`src/rtl/eth_tx_arbiter.sv`:
```
// Frame-level round-robin arbiter in front of a single GMII transmit MAC.
// The granted lane is passed through combinationally; frames are followed by an inter-frame gap.
module eth_tx_arbiter #(
    parameter int NUM_REQ    = 4,
    parameter int IFG_CYCLES = 12,
    parameter int MAX_LEN    = 1518
) (
    input  logic                       clk,
    input  logic                       rst,
    input  logic [8*NUM_REQ-1:0]       req_data,
    input  logic [NUM_REQ-1:0]         req_valid,
    input  logic [NUM_REQ-1:0]         req_sof,
    input  logic [NUM_REQ-1:0]         req_eof,
    output logic [NUM_REQ-1:0]         req_ready,
    output logic [7:0]                 tx_data,
    output logic                       tx_valid,
    output logic                       tx_sof,
    output logic                       tx_eof,
    output logic                       tx_abort,
    input  logic                       tx_ready,
    output logic [$clog2(NUM_REQ)-1:0] grant_id,
    output logic                       busy,
    output logic                       trunc_pulse
);

    localparam int GW = $clog2(NUM_REQ);
    localparam int LW = $clog2(MAX_LEN + 1);
    localparam int IW = $clog2(IFG_CYCLES + 1);

    typedef enum logic [1:0] {
        ST_IDLE  = 2'd0,
        ST_XFER  = 2'd1,
        ST_DRAIN = 2'd2,
        ST_IFG   = 2'd3
    } state_t;

    state_t          state_r;
    logic [GW-1:0]   grant_r;
    logic [GW-1:0]   rr_ptr_r;
    logic [LW-1:0]   len_cnt_r;
    logic [IW-1:0]   ifg_cnt_r;
    logic            trunc_pulse_r;

    logic [NUM_REQ-1:0] req_s;
    logic               pick_vld_s;
    logic [GW-1:0]      pick_s;
    logic [GW-1:0]      rr_next_s;
    logic [7:0]         g_data_s;
    logic               g_valid_s;
    logic               g_sof_s;
    logic               g_eof_s;
    logic               at_max_s;
    logic               accept_s;
    logic               trunc_s;

    assign req_s      = req_valid & req_sof;
    assign pick_vld_s = |req_s;
    assign rr_next_s  = (pick_s == GW'(NUM_REQ - 1)) ? GW'(0) : pick_s + GW'(1);

    // Round-robin search; scanning downward leaves the nearest requester at or after rr_ptr.
    always_comb begin
        pick_s = rr_ptr_r;
        for (int k = NUM_REQ - 1; k >= 0; k--) begin
            pick_s = req_s[(int'(rr_ptr_r) + k) % NUM_REQ] ?
                     GW'((int'(rr_ptr_r) + k) % NUM_REQ) : pick_s;
        end
    end

    // Granted-lane mux and beat qualification.
    always_comb begin
        g_data_s  = req_data[int'(grant_r)*8 +: 8];
        g_valid_s = req_valid[grant_r];
        g_sof_s   = req_sof[grant_r];
        g_eof_s   = req_eof[grant_r];
        at_max_s  = (len_cnt_r == LW'(MAX_LEN - 1));
        accept_s  = (state_r == ST_XFER) && g_valid_s && tx_ready;
        trunc_s   = accept_s && at_max_s && !g_eof_s;
    end

    // Output drive: pass-through in XFER, swallow beats in DRAIN, idle otherwise.
    always_comb begin
        tx_data   = 8'h00;
        tx_valid  = 1'b0;
        tx_sof    = 1'b0;
        tx_eof    = 1'b0;
        tx_abort  = 1'b0;
        req_ready = '0;
        case (state_r)
            ST_XFER: begin
                tx_data            = g_data_s;
                tx_valid           = g_valid_s;
                tx_sof             = g_sof_s;
                tx_eof             = g_eof_s | (g_valid_s & at_max_s);
                tx_abort           = trunc_s;
                req_ready[grant_r] = tx_ready;
            end
            ST_DRAIN: begin
                req_ready[grant_r] = 1'b1;
            end
            default: begin
                req_ready = '0;
            end
        endcase
    end

    // Arbitration state machine, length and gap counters.
    always_ff @(posedge clk) begin
        if (rst) begin
            state_r       <= ST_IDLE;
            grant_r       <= '0;
            rr_ptr_r      <= '0;
            len_cnt_r     <= '0;
            ifg_cnt_r     <= '0;
            trunc_pulse_r <= 1'b0;
        end else begin
            trunc_pulse_r <= trunc_s;
            case (state_r)
                ST_IDLE: begin
                    if (pick_vld_s) begin
                        grant_r   <= pick_s;
                        rr_ptr_r  <= rr_next_s;
                        len_cnt_r <= '0;
                        state_r   <= ST_XFER;
                    end
                end
                ST_XFER: begin
                    if (accept_s) begin
                        if (len_cnt_r != {LW{1'b1}}) begin
                            len_cnt_r <= len_cnt_r + LW'(1);
                        end
                        if (g_eof_s) begin
                            state_r   <= ST_IFG;
                            ifg_cnt_r <= '0;
                        end else if (at_max_s) begin
                            state_r <= ST_DRAIN;
                        end
                    end
                end
                ST_DRAIN: begin
                    if (g_valid_s && g_eof_s) begin
                        state_r   <= ST_IFG;
                        ifg_cnt_r <= '0;
                    end
                end
                ST_IFG: begin
                    if (ifg_cnt_r == IW'(IFG_CYCLES - 1)) begin
                        state_r <= ST_IDLE;
                    end else begin
                        ifg_cnt_r <= ifg_cnt_r + IW'(1);
                    end
                end
                default: begin
                    state_r <= ST_IDLE;
                end
            endcase
        end
    end

    assign grant_id    = grant_r;
    assign busy        = (state_r != ST_IDLE);
    assign trunc_pulse = trunc_pulse_r;

endmodule

```
`config.mk`:
```
export PLATFORM = ihp-sg13g2
export DESIGN_NAME = eth_tx_arbiter
export DESIGN_NICKNAME = d
export VERILOG_FILES = /design/src/rtl/eth_tx_arbiter.sv
export SDC_FILE = /design/constraint.sdc
export NUM_CORES = 1
export LEC_CHECK = 0
export BUFFER_PORTS_ARGS = -buffer_cell sg13g2_buf_2
export CORE_AREA = 20 20 133 136
export DETAILED_ROUTE_END_ITERATION = 12
export DIE_AREA = 0 0 153 156
export GPL_TIMING_DRIVEN = 0
export HOLD_SLACK_MARGIN = 0.06
export PLACE_DENSITY = 0.42
export SYNTH_ARGS = -nofsm -noshare
export SYNTH_HDL_FRONTEND = slang
export SYNTH_SLANG_ARGS = --single-unit
```
`constraint.sdc`:
```
create_clock -name clk -period 2.6 [get_ports clk]
set_input_delay 0.13 -clock clk [delete_from_list [all_inputs] [get_ports clk]]
set_output_delay 0.13 -clock clk [all_outputs]
set_load 0.05 [all_outputs]
```
==> summary.txt, run 1 <==
Status
  – Status: finished, final reports clean

Synthesis
  – Synthesized area per cell: roughly 16 um2
  – Ys Warns: 1
  – Synth cell types: 29
  – Cells after synthesis: approximately 200
  – Sequential share of the synthesized area: around a third
  – Synthesized flop and latch total: 22
  – Syn Std Cell Area: roughly 0.0031 mm2

Placed design
  – # port buffers: between 60 and 70
  – Post-place instance area: between 0.003 and 0.004 mm2
  – GPL Wtd Cong: 0.480
  – Detailed placement HPWL: between 6 and 7 mm

Route
  – # DRC: 0
  – Post-Route WL: 7.94 mm
  – Pre-Repair DR Iteration Count: 4
  – DRT iter0 DRCs: 67
  – Via count: ~1700
  – DR vias/cell: ~5.5
  – Final ANT Viol Nets: 0
  – Routed WL per cell: approximately 27 um

CTS
  – Clock Latency Late Sink: 0.19 ns
  – Clk sink count: 22
  – Clock slew seen by the registers of the worst setup and hold paths: roughly 0.05 ns
  – Post-CTS Setup Bufs: 0
  – CTS tree: built
  – Clk buf depth: 2
  – Num CTS Buffers: 5
  – H-tree levels: 2
  – # hold bufs at CTS: 0
  – Post-CTS resize count: 0
  – CTS Root Cell: buf_4

STA
  – Fin crit share: between 60% and 70%
  – Setup_tns: 0 ns
  – Slew HR: between 80% and 90%
  – Final slew viol count: 0
  – Clock skew: roughly 0.0066 ns
  – Min Clock Period, post-route: 1.66 ns
  – Final setup fails: 0
  – RSZ-0062 raised after global routing: no
  – Final Hold Fails: 0
  – Fmax: about 600 MHz
  – Slew @ Worst Pin: 0.348 ns
  – Max-fanout violation count: 0

Pwr
  – Clock Power Share: ~15%
  – P_int: 0.726 mW
  – Pwr per Cell Area: 260 mW/mm2
  – Reg power frac: 47.7%
  – Leakage: 532 nW
  – Switching pwr: ~0.32 mW
  – Switching Fraction: just over 30%
  – Combinational Power Share: 37.2%
  – Max VDD drop: ~2.4 mV

Cells and area
  – Design area: ~0.004 mm2
  – Post-layout util: 32.4%
  – Multi-input logic area: roughly 0.0019 mm2
  – Most frequent cells in the layout: 69 x buf_2, 22 x dfrbpq_1, 22 x tiehi
  – Final net count: between 300 and 400
  – Register area: 0.00108 mm2
  – Layout area overhead: 28.1%
  – Fillcell total: 864
  – Antenna Diode Count: 0
  – Commonest non-fill, non-tap cell in the layout: buf_2
  – Share of layout cells above drive strength 1: between 20% and 30%

Global route
  – Via count of the first global-routing pass: ~1800
  – First-pass GRT wire length: around 12 mm
  – Overflow after GRT: 0
  – Largest net degree at the start of global routing: 9
  – GRT Overall Usage: about 4.4%
  – Initial antenna violation count: 0

Critical path
  – CP Launch Type: register
  – Critical path arrival: ~1.7 ns
  – Crit. End Element: register
  – Crit-path max FO: 8
  – CP Class: register to register
  – Req. time, crit path: ~2.7 ns

Floorplanning
  – Die Height: 156 um
  – Core Region: around 0.012 mm2
  – Tap Cells: 0
  – Die W: roughly 150 um
  – Full die area: 0.0239 mm2
  – Initial Utilization: 25.3%
  – IO Pins: 67
  – Rows: 29

Flow run
  – Max-Cap Viols: 0

Min path
  – Hold Crit Class: primary input to register
==> Yosys cell counts, drive strengths merged <==
| cell type | n | share of area [%] |
|---|---|---|
| xor2 | 8 | 3.7 |
| or3 | 2 | 0.81 |
| tiehi | 1 | 0.23 |
| nand4 | 10 | 3.5 |
| mux2 | 2 | 1.2 |
| nand2 | 11 | 2.6 |
| o21ai | 11 | 3.2 |
| nor2 | 19 | 4.4 |
| nand2b | 7 | 2.0 |
| dfrbpq | 22 | 35 |
| a21o | 2 | 0.81 |
| and4 | 1 | 0.46 |
| nor2b | 7 | 2.0 |
| buf | 9 | 3.5 |
| a21oi | 14 | 4.2 |
| a22oi | 3 | 1.0 |
| or4 | 1 | 0.46 |
| or2 | 2 | 0.58 |
| nor3 | 10 | 2.9 |
| and3 | 4 | 1.6 |
| nand3b | 3 | 1.2 |
| inv | 7 | 1.2 |
| mux4 | 12 | 15 |
| nand3 | 10 | 2.9 |
| nor4 | 2 | 0.70 |
| and2 | 19 | 5.5 |
==> power by group through the flow <==
stage,logic [mW],clock network [mW],registers [mW]
finish,0.387,0.157,0.496
global route,0.421,0.178,0.498
CTS,0.392,0.166,0.496
detailed placement,0.391,0,0.503
global placement,0.385,0,0.502
floorplan,0.275,0,0.507
==> cell families (layout without fill, tap and decap cells) <==
family | after synthesis | after routing | synth area share (%)
compound gates | 30 | 30 | 9.29
xor+xnor | 8 | 8 | 3.72
buf+inv | 16 | 95 | 4.71
flops | 22 | 22 | 34.5
mux | 14 | 14 | 15.8
other cells | 1 | 22 | 0.232
simple gates | 108 | 108 | 31.7
==> cell type report <==
cell class | instances | area share (%)
Timing Repair Buffer | 72 | 16.1
Sequential cell | 22 | 26.9
Clock inverter | 2 | 0.272
Clock buffer | 5 | 1.81
Buffer | 9 | 2.72
Inverter | 7 | 0.952
Tie cell | 22 | 3.99
Multi-Input combinational cell | 160 | 47.3
==> per-layer routing <==
| metal | routed length, um | vias up | GRT usage [%] |
|---|---|---|---|
| Metal1 | - | 923 | - |
| Metal2 | 4790 | 721 | 11.6 |
| Metal3 | 3140 | 8 | 6.73 |
| Metal4 | 20 | 0 | 0 |
| Metal5 | 0 | - | 0 |
==> sequential cells by signal, indices dropped and copies added, names as in the netlist <==
signal	cells
len_cnt_r	11
ifg_cnt_r	4
grant_id	2
rr_ptr_r	2
state_r	2
trunc_pulse	1
==> path summary, 6_finish.rpt <==
kind / startpoint / endpoint / slack [ns] / cells past startpoint
max: grant_id[0] / len_cnt_r[1] / 0.94 / 8
min: rst / ifg_cnt_r[0] / 0.17 / 3
max reg2reg: grant_id[0] / len_cnt_r[1] / 0.94 / 8
min reg2reg: len_cnt_r[10] / len_cnt_r[10] / 0.32 / 2
==> stage by stage <==
step	worst slack (ns)	hold slack, ns	std cells	total power, mW
after detailed placement	0.961	0.314	292	0.893
after global routing	0.813	0.169	299	1.10
after global placement	1.01	0.309	286	0.888
final	0.941	0.174	299	1.04
after floorplan	1.08	0.277	220	0.781
after CTS	0.949	0.164	299	1.05
==> critical path: stages, from the launching register on <==
cell and delay (ns):
dfrbpq_1 0.22, buf_16 0.10, mux4_1 0.30, nand3_1 0.16
a21oi_2 0.12, buf_1 0.18, o21ai_1 0.20, or3_1 0.18
a21oi_1 0.07
Note: power is estimated with default switching activity, not from simulation.
==> run 2, diff against run 1 <==
PLACE_DENSITY = 0.44   (was 0.42)
clock period = 1.4 ns   (was 2.6 ns; I/O delays follow)
==> summary.txt, run 2 (synthesized netlist as in run 1, its figures left out) <==
Status
  – Status: finished, final reports clean

Critical path
  – Crit-path cells: buf_16 > mux4_1 > nand3_1 > a21oi_2 > buf_8 > o21ai_1 > buf_4 > or3_1 > a21oi_1
  – CP Class: register to register
  – RR Startpoint: grant_id[0]
  – Crit. End Element: register
  – Reg2reg end: len_cnt_r[1]
  – Reg2reg setup slack: ~0.032 ns
  – R2R cell count: 9
  – CP max-delay cell: mux4_1
  – Req. time, crit path: about 1.5 ns
  – CP startpoint: grant_id[0]
  – Crit path capture: len_cnt_r[1]
  – CP Launch Type: register
  – Critical path arrival: roughly 1.4 ns
  – Slowest Stage Delay on Critical Path: 0.24 ns
  – Crit-path max FO: 8

Cells and area
  – Post-layout util: 34.0%
  – Most flops, register: len_cnt_r
  – Commonest non-fill, non-tap cell in the layout: buf_2
  – Share of layout cells above drive strength 1: between 20 and 30%
  – Final net count: approximately 360
  – Number of flip-flops in the largest register: 11
  – Most frequent cells in the layout: 70 x buf_2, 22 x tiehi, 19 x buf_1, 19 x and2_1, 19 x nor2_1
  – Biggest regs: len_cnt_r x11, ifg_cnt_r x4
  – Register area: 0.00109 mm2
  – Antenna Diode Count: 0
  – Layout area overhead: 34.7%
  – Post-Layout Cell Count: 314
  – Multi-input logic area: 0.00191 mm2
  – Fillcell total: approximately 840

CTS
  – CTS tree: built
  – CTS Root Cell: buf_4
  – Clk buf depth: 2
  – Clock Latency Late Sink: between 0.15 and 0.2 ns
  – Clk sink count: 22
  – H-tree levels: 2
  – # hold bufs at CTS: 0
  – Num CTS Buffers: 5
  – Clock slew seen by the registers of the worst setup and hold paths: roughly 0.05 ns

Route
  – Pre-Repair DR Iteration Count: 4
  – Routed WL per cell: about 27 um
  – DR vias/cell: about 5.6
  – DRT iter0 DRCs: 43
  – # DRC: 0
  – Post-Route WL: 8.34 mm
  – Via count: between 1500 and 2000
  – Final ANT Viol Nets: 0

Floorplanning
  – IO Pins: 67
  – Die W: approximately 150 um
  – Initial Utilization: approximately a quarter
  – Full die area: between 0.02 and 0.025 mm2
  – Rows: 29
  – Core Region: between 0.01 and 0.015 mm2
  – Tap Cells: 0
  – Die Height: 156 um

STA
  – Clock skew: 0.00275 ns
  – Fin crit share: a little over nine tenths
  – Final setup fails: 0
  – Final Hold Fails: 0
  – Setup_tns: 0 ns
  – Slew HR: between 80 and 90%
  – Final slew viol count: 0
  – Slew @ Worst Pin: roughly 0.25 ns
  – Fmax: ~730 MHz
  – RSZ-0062 raised after global routing: yes
  – Max-fanout violation count: 0
  – Min Clock Period, post-route: 1.37 ns

Pwr
  – Max VDD drop: 2.29 mV
  – Leakage: 526 nW
  – Pwr per Cell Area: 478 mW/mm2

Placed design
  – # port buffers: 66
  – GPL Wtd Cong: around 0.46
  – Detailed placement HPWL: roughly 7 mm
  – Dpl cells: 292

Global route
  – Overflow after GRT: 0
  – Largest net degree at the start of global routing: 9
  – First-pass GRT wire length: ~12 mm
  – Via count of the first global-routing pass: around 1800
  – Initial antenna violation count: 0
  – GRT Overall Usage: under 10%

Min path
  – Worst hold path cell count: 3
  – Hold Crit Class: primary input to register

Flow run
  – Max-Cap Viols: 0
==> run 2: how the worst min path moves through the flow <==
stage,from,endpoint,slack (ns)
2_1_floorplan,rst,state_r[1],0.22
3_3_place_gp,len_cnt_r[10],len_cnt_r[10],0.31
3_5_place_dp,len_cnt_r[10],len_cnt_r[10],0.31
4_1_cts,rst,len_cnt_r[0],0.11
5_1_grt,rst,len_cnt_r[1],0.12
6_report,rst,len_cnt_r[1],0.11
==> run 2: final cells by class <==
| type | count | share of cell area, % |
|---|---|---|
| multi-input cells | 160 | 45.5 |
| flip-flops and latches | 22 | 25.9 |
| repair buffers | 87 | 19.4 |
| tie cells | 22 | 3.79 |
| plain buffers | 9 | 2.59 |
| clock buffers | 5 | 1.72 |
| inverters | 7 | 0.906 |
| clock inverters | 2 | 0.259 |
==> run 2: power breakdown <==
group | switching (mW) | internal, mW
registers | 0.0273 | 0.897
logic | 0.421 | 0.370
clock network | 0.160 | 0.136
==> run 2: worst max-delay path, delay by kind of cell, from the launching register on <==
kind / cells / cell delay (ns)
buffers and inverters: 3 / 0.29
and+or+nand+nor: 2 / 0.27
AOI/OAI and AO/OA: 3 / 0.25
muxes: 1 / 0.24
DFF: 1 / 0.21
==> run 2: per-layer routing <==
layer   global-route usage (%)  routed length [um]
Metal5                       0                   0
Metal4                       0                  47
Metal3                    6.85                3160
Metal2                    12.4                5130
==> run 2: what timing repair did <==
action | in CTS | in global routing
endpoints found under the setup margin | 22 | 19
pin swaps | 3 | 9
resized for setup | 6 | 12
setup buffers | 4 | 11
==> run 2: metrics by stage <==
stage | instance area, um2 | total power, mW | setup slack, ns | hold WS (ns)
6_report | 4210 | 2.01 | 0.0318 | 0.108
5_1_grt | 4210 | 2.11 | -0.0432 | 0.122
4_1_cts | 4070 | 1.99 | -0.00670 | 0.110
3_5_place_dp | 3920 | 1.66 | -0.229 | 0.312
3_3_place_gp | 3880 | 1.65 | -0.198 | 0.311
2_1_floorplan | 3280 | 1.45 | 0.00123 | 0.217
==> run 3, diff against run 2 <==
CORE_AREA = 20 20 127 130   (was 20 20 133 136)
DIE_AREA = 0 0 147 150   (was 0 0 153 156)
PLACE_DENSITY = 0.48   (was 0.44)
==> summary.txt, run 3 (synthesized netlist as in run 1, its figures left out) <==
Route
  – Final ANT Viol Nets: 0
  – # DRC: 0
  – Pre-Repair DR Iteration Count: 4
  – Post-Route WL: approximately 8.0 mm
  – DR vias/cell: around 5.6
  – Routed WL per cell: roughly 25 um
  – Via count: approximately 1800
  – DRT iter0 DRCs: 31

Floorplanning
  – Initial Utilization: roughly 28%
  – Rows: 28
  – Die W: ~150 um
  – Die Height: roughly 150 um
  – Tap Cells: 0
  – IO Pins: 67
  – Core Region: around 0.011 mm2
  – Full die area: roughly 0.022 mm2

Critical path
  – Crit path depth: 9
  – RR Startpoint: grant_id[0]
  – Crit-path cells: buf_16 > mux4_1 > nand3_1 > a21oi_2 > buf_8 > o21ai_1 > buf_4 > or3_1 > a21oi_2
  – Slowest Stage Delay on Critical Path: 0.21 ns
  – R2R cell count: 9
  – Crit-path max FO: 8
  – Req. time, crit path: around 1.5 ns
  – Critical path arrival: approximately 1.5 ns
  – CP Launch Type: register
  – Top cell family by delay on the critical path: buffers and inverters
  – Reg2reg end: len_cnt_r[1]
  – CP max-delay cell: dfrbpq_2
  – Critical path's most frequent cell: a21oi_2
  – CP startpoint: grant_id[0]
  – CP Buf/Inv Count: 3
  – CP Class: register to register
  – Crit path capture: len_cnt_r[1]
  – Reg2reg setup slack: ~0.017 ns
  – Crit. End Element: register

STA
  – Final Hold Fails: 0
  – Setup ws final: roughly 0.017 ns
  – Slew @ Worst Pin: ~0.27 ns
  – Max-fanout violation count: 0
  – Fin crit share: approximately 99%
  – Min Clock Period, post-route: roughly 1.4 ns
  – Clock skew: around 0.0056 ns
  – Final setup fails: 0
  – Final slew viol count: 0
  – RSZ-0062 raised after global routing: yes
  – Fmax: 723 MHz
  – Slew HR: 89.2%

Status
  – Status: finished, final reports clean

CTS
  – CTS Root Cell: buf_4
  – Num CTS Buffers: 5
  – CTS tree: built
  – Clock slew seen by the registers of the worst setup and hold paths: roughly 0.05 ns
  – Clock Latency Late Sink: roughly 0.19 ns
  – Clk sink count: 22
  – H-tree levels: 2
  – Clk buf depth: 2

Cells and area
  – Layout area overhead: 35.1%
  – Commonest non-fill, non-tap cell in the layout: buf_2
  – Most frequent cells in the layout: 69 x buf_2, 24 x buf_1, 22 x tiehi
  – Antenna Diode Count: 0
  – Biggest regs: len_cnt_r x11, ifg_cnt_r x4
  – Number of flip-flops in the largest register: 11
  – Final net count: around 360
  – Post-Layout Cell Count: 317
  – Most flops, register: len_cnt_r
  – Fillcell total: approximately 760
  – Design area: about 0.0042 mm2
  – Share of layout cells above drive strength 1: just under 30%

Placed design
  – Pre-CTS setup slack: -0.242 ns
  – GPL Wtd Cong: 0.462
  – Post-place instance area: around 0.0039 mm2
  – Dpl cells: around 290
  – Detailed placement HPWL: ~6.4 mm
  – # port buffers: between 60 and 70

Pwr
  – Switching pwr: between 0.5 and 0.6 mW
  – Max VDD drop: 3.80 mV
  – Switching Fraction: 29.9%
  – Leakage: around 460 nW
  – Combinational Power Share: roughly two fifths
  – Reg power frac: a little under half
  – Clock Power Share: 14.4%
  – P_int: around 1.4 mW
  – Total power: approximately 2 mW
  – Pwr per Cell Area: 473 mW/mm2

Global route
  – First-pass GRT wire length: about 12 mm
  – GRT Overall Usage: between 4 and 5%
  – Via count of the first global-routing pass: between 1500 and 2000
  – Overflow after GRT: 0
  – Initial antenna violation count: 0
  – Largest net degree at the start of global routing: 9

Flow run
  – Max-Cap Viols: 0

Min path
  – Worst hold path cell count: 3
  – Hold Crit Class: primary input to register
==> run 3: timing repair <==
action                                  in CTS  in global routing
endpoints found under the hold margin        0                  0
endpoints found under the setup margin      20                 19
pin swaps                                    2                  9
hold buffers                                 0                  0
gates resized for setup                      6                 11
cloned                                       0                  0
setup buffers                                4                 14
==> run 3: how the worst min path moves through the flow <==
stage,startpoint,endpoint,slack (ns)
finish,rst,len_cnt_r[0],0.11
global route,rst,len_cnt_r[0],0.12
CTS,rst,len_cnt_r[0],0.11
detailed placement,len_cnt_r[10],len_cnt_r[10],0.32
global placement,len_cnt_r[10],len_cnt_r[10],0.31
floorplan,rst,state_r[1],0.22
==> run 3: final cells by class <==
type	instances	area (um2)	share of cell area (%)
Multi-Input combinational cell	160	1920	45.6
Sequential cell	22	1090	25.8
Timing Repair Buffer	90	813	19.3
Tie cell	22	160	3.78
Buffer	9	114	2.71
Clock buffer	5	72.6	1.72
Inverter	7	38.1	0.903
Clock inverter	2	10.9	0.258
==> run 3: metal layers <==
metal   up-vias  track usage, %  routed length (um)
Metal2      799            13.0                4940
Metal3       22            6.82                2900
Metal4        0               0                 148
Metal1      959               -                   -
Metal5        -               0                   0
==> run 3: worst min-delay path: stages <==
cell	delay, ns
buf_2	0.06
buf_1	0.10
a21oi_1	0.04
==> run 3: per-stage QoR <==
stage | TNS, ns | utilization, % | hold slack (ns)
after floorplan | 0 | - | 0.217
after global placement | -0.887 | 34.4 | 0.308
after detailed placement | -1.42 | 34.8 | 0.318
after CTS | -0.0220 | 36.1 | 0.111
after global routing | -0.160 | 37.4 | 0.123
final | 0 | 37.4 | 0.113
==> run 3: power by group through the flow <==
stage,Clock (mW),Combinational (mW),Sequential (mW)
after floorplan,0,0.510,0.943
after global placement,0,0.712,0.936
after detailed placement,0,0.721,0.936
after CTS,0.303,0.744,0.924
after global routing,0.325,0.838,0.927
final,0.288,0.783,0.925
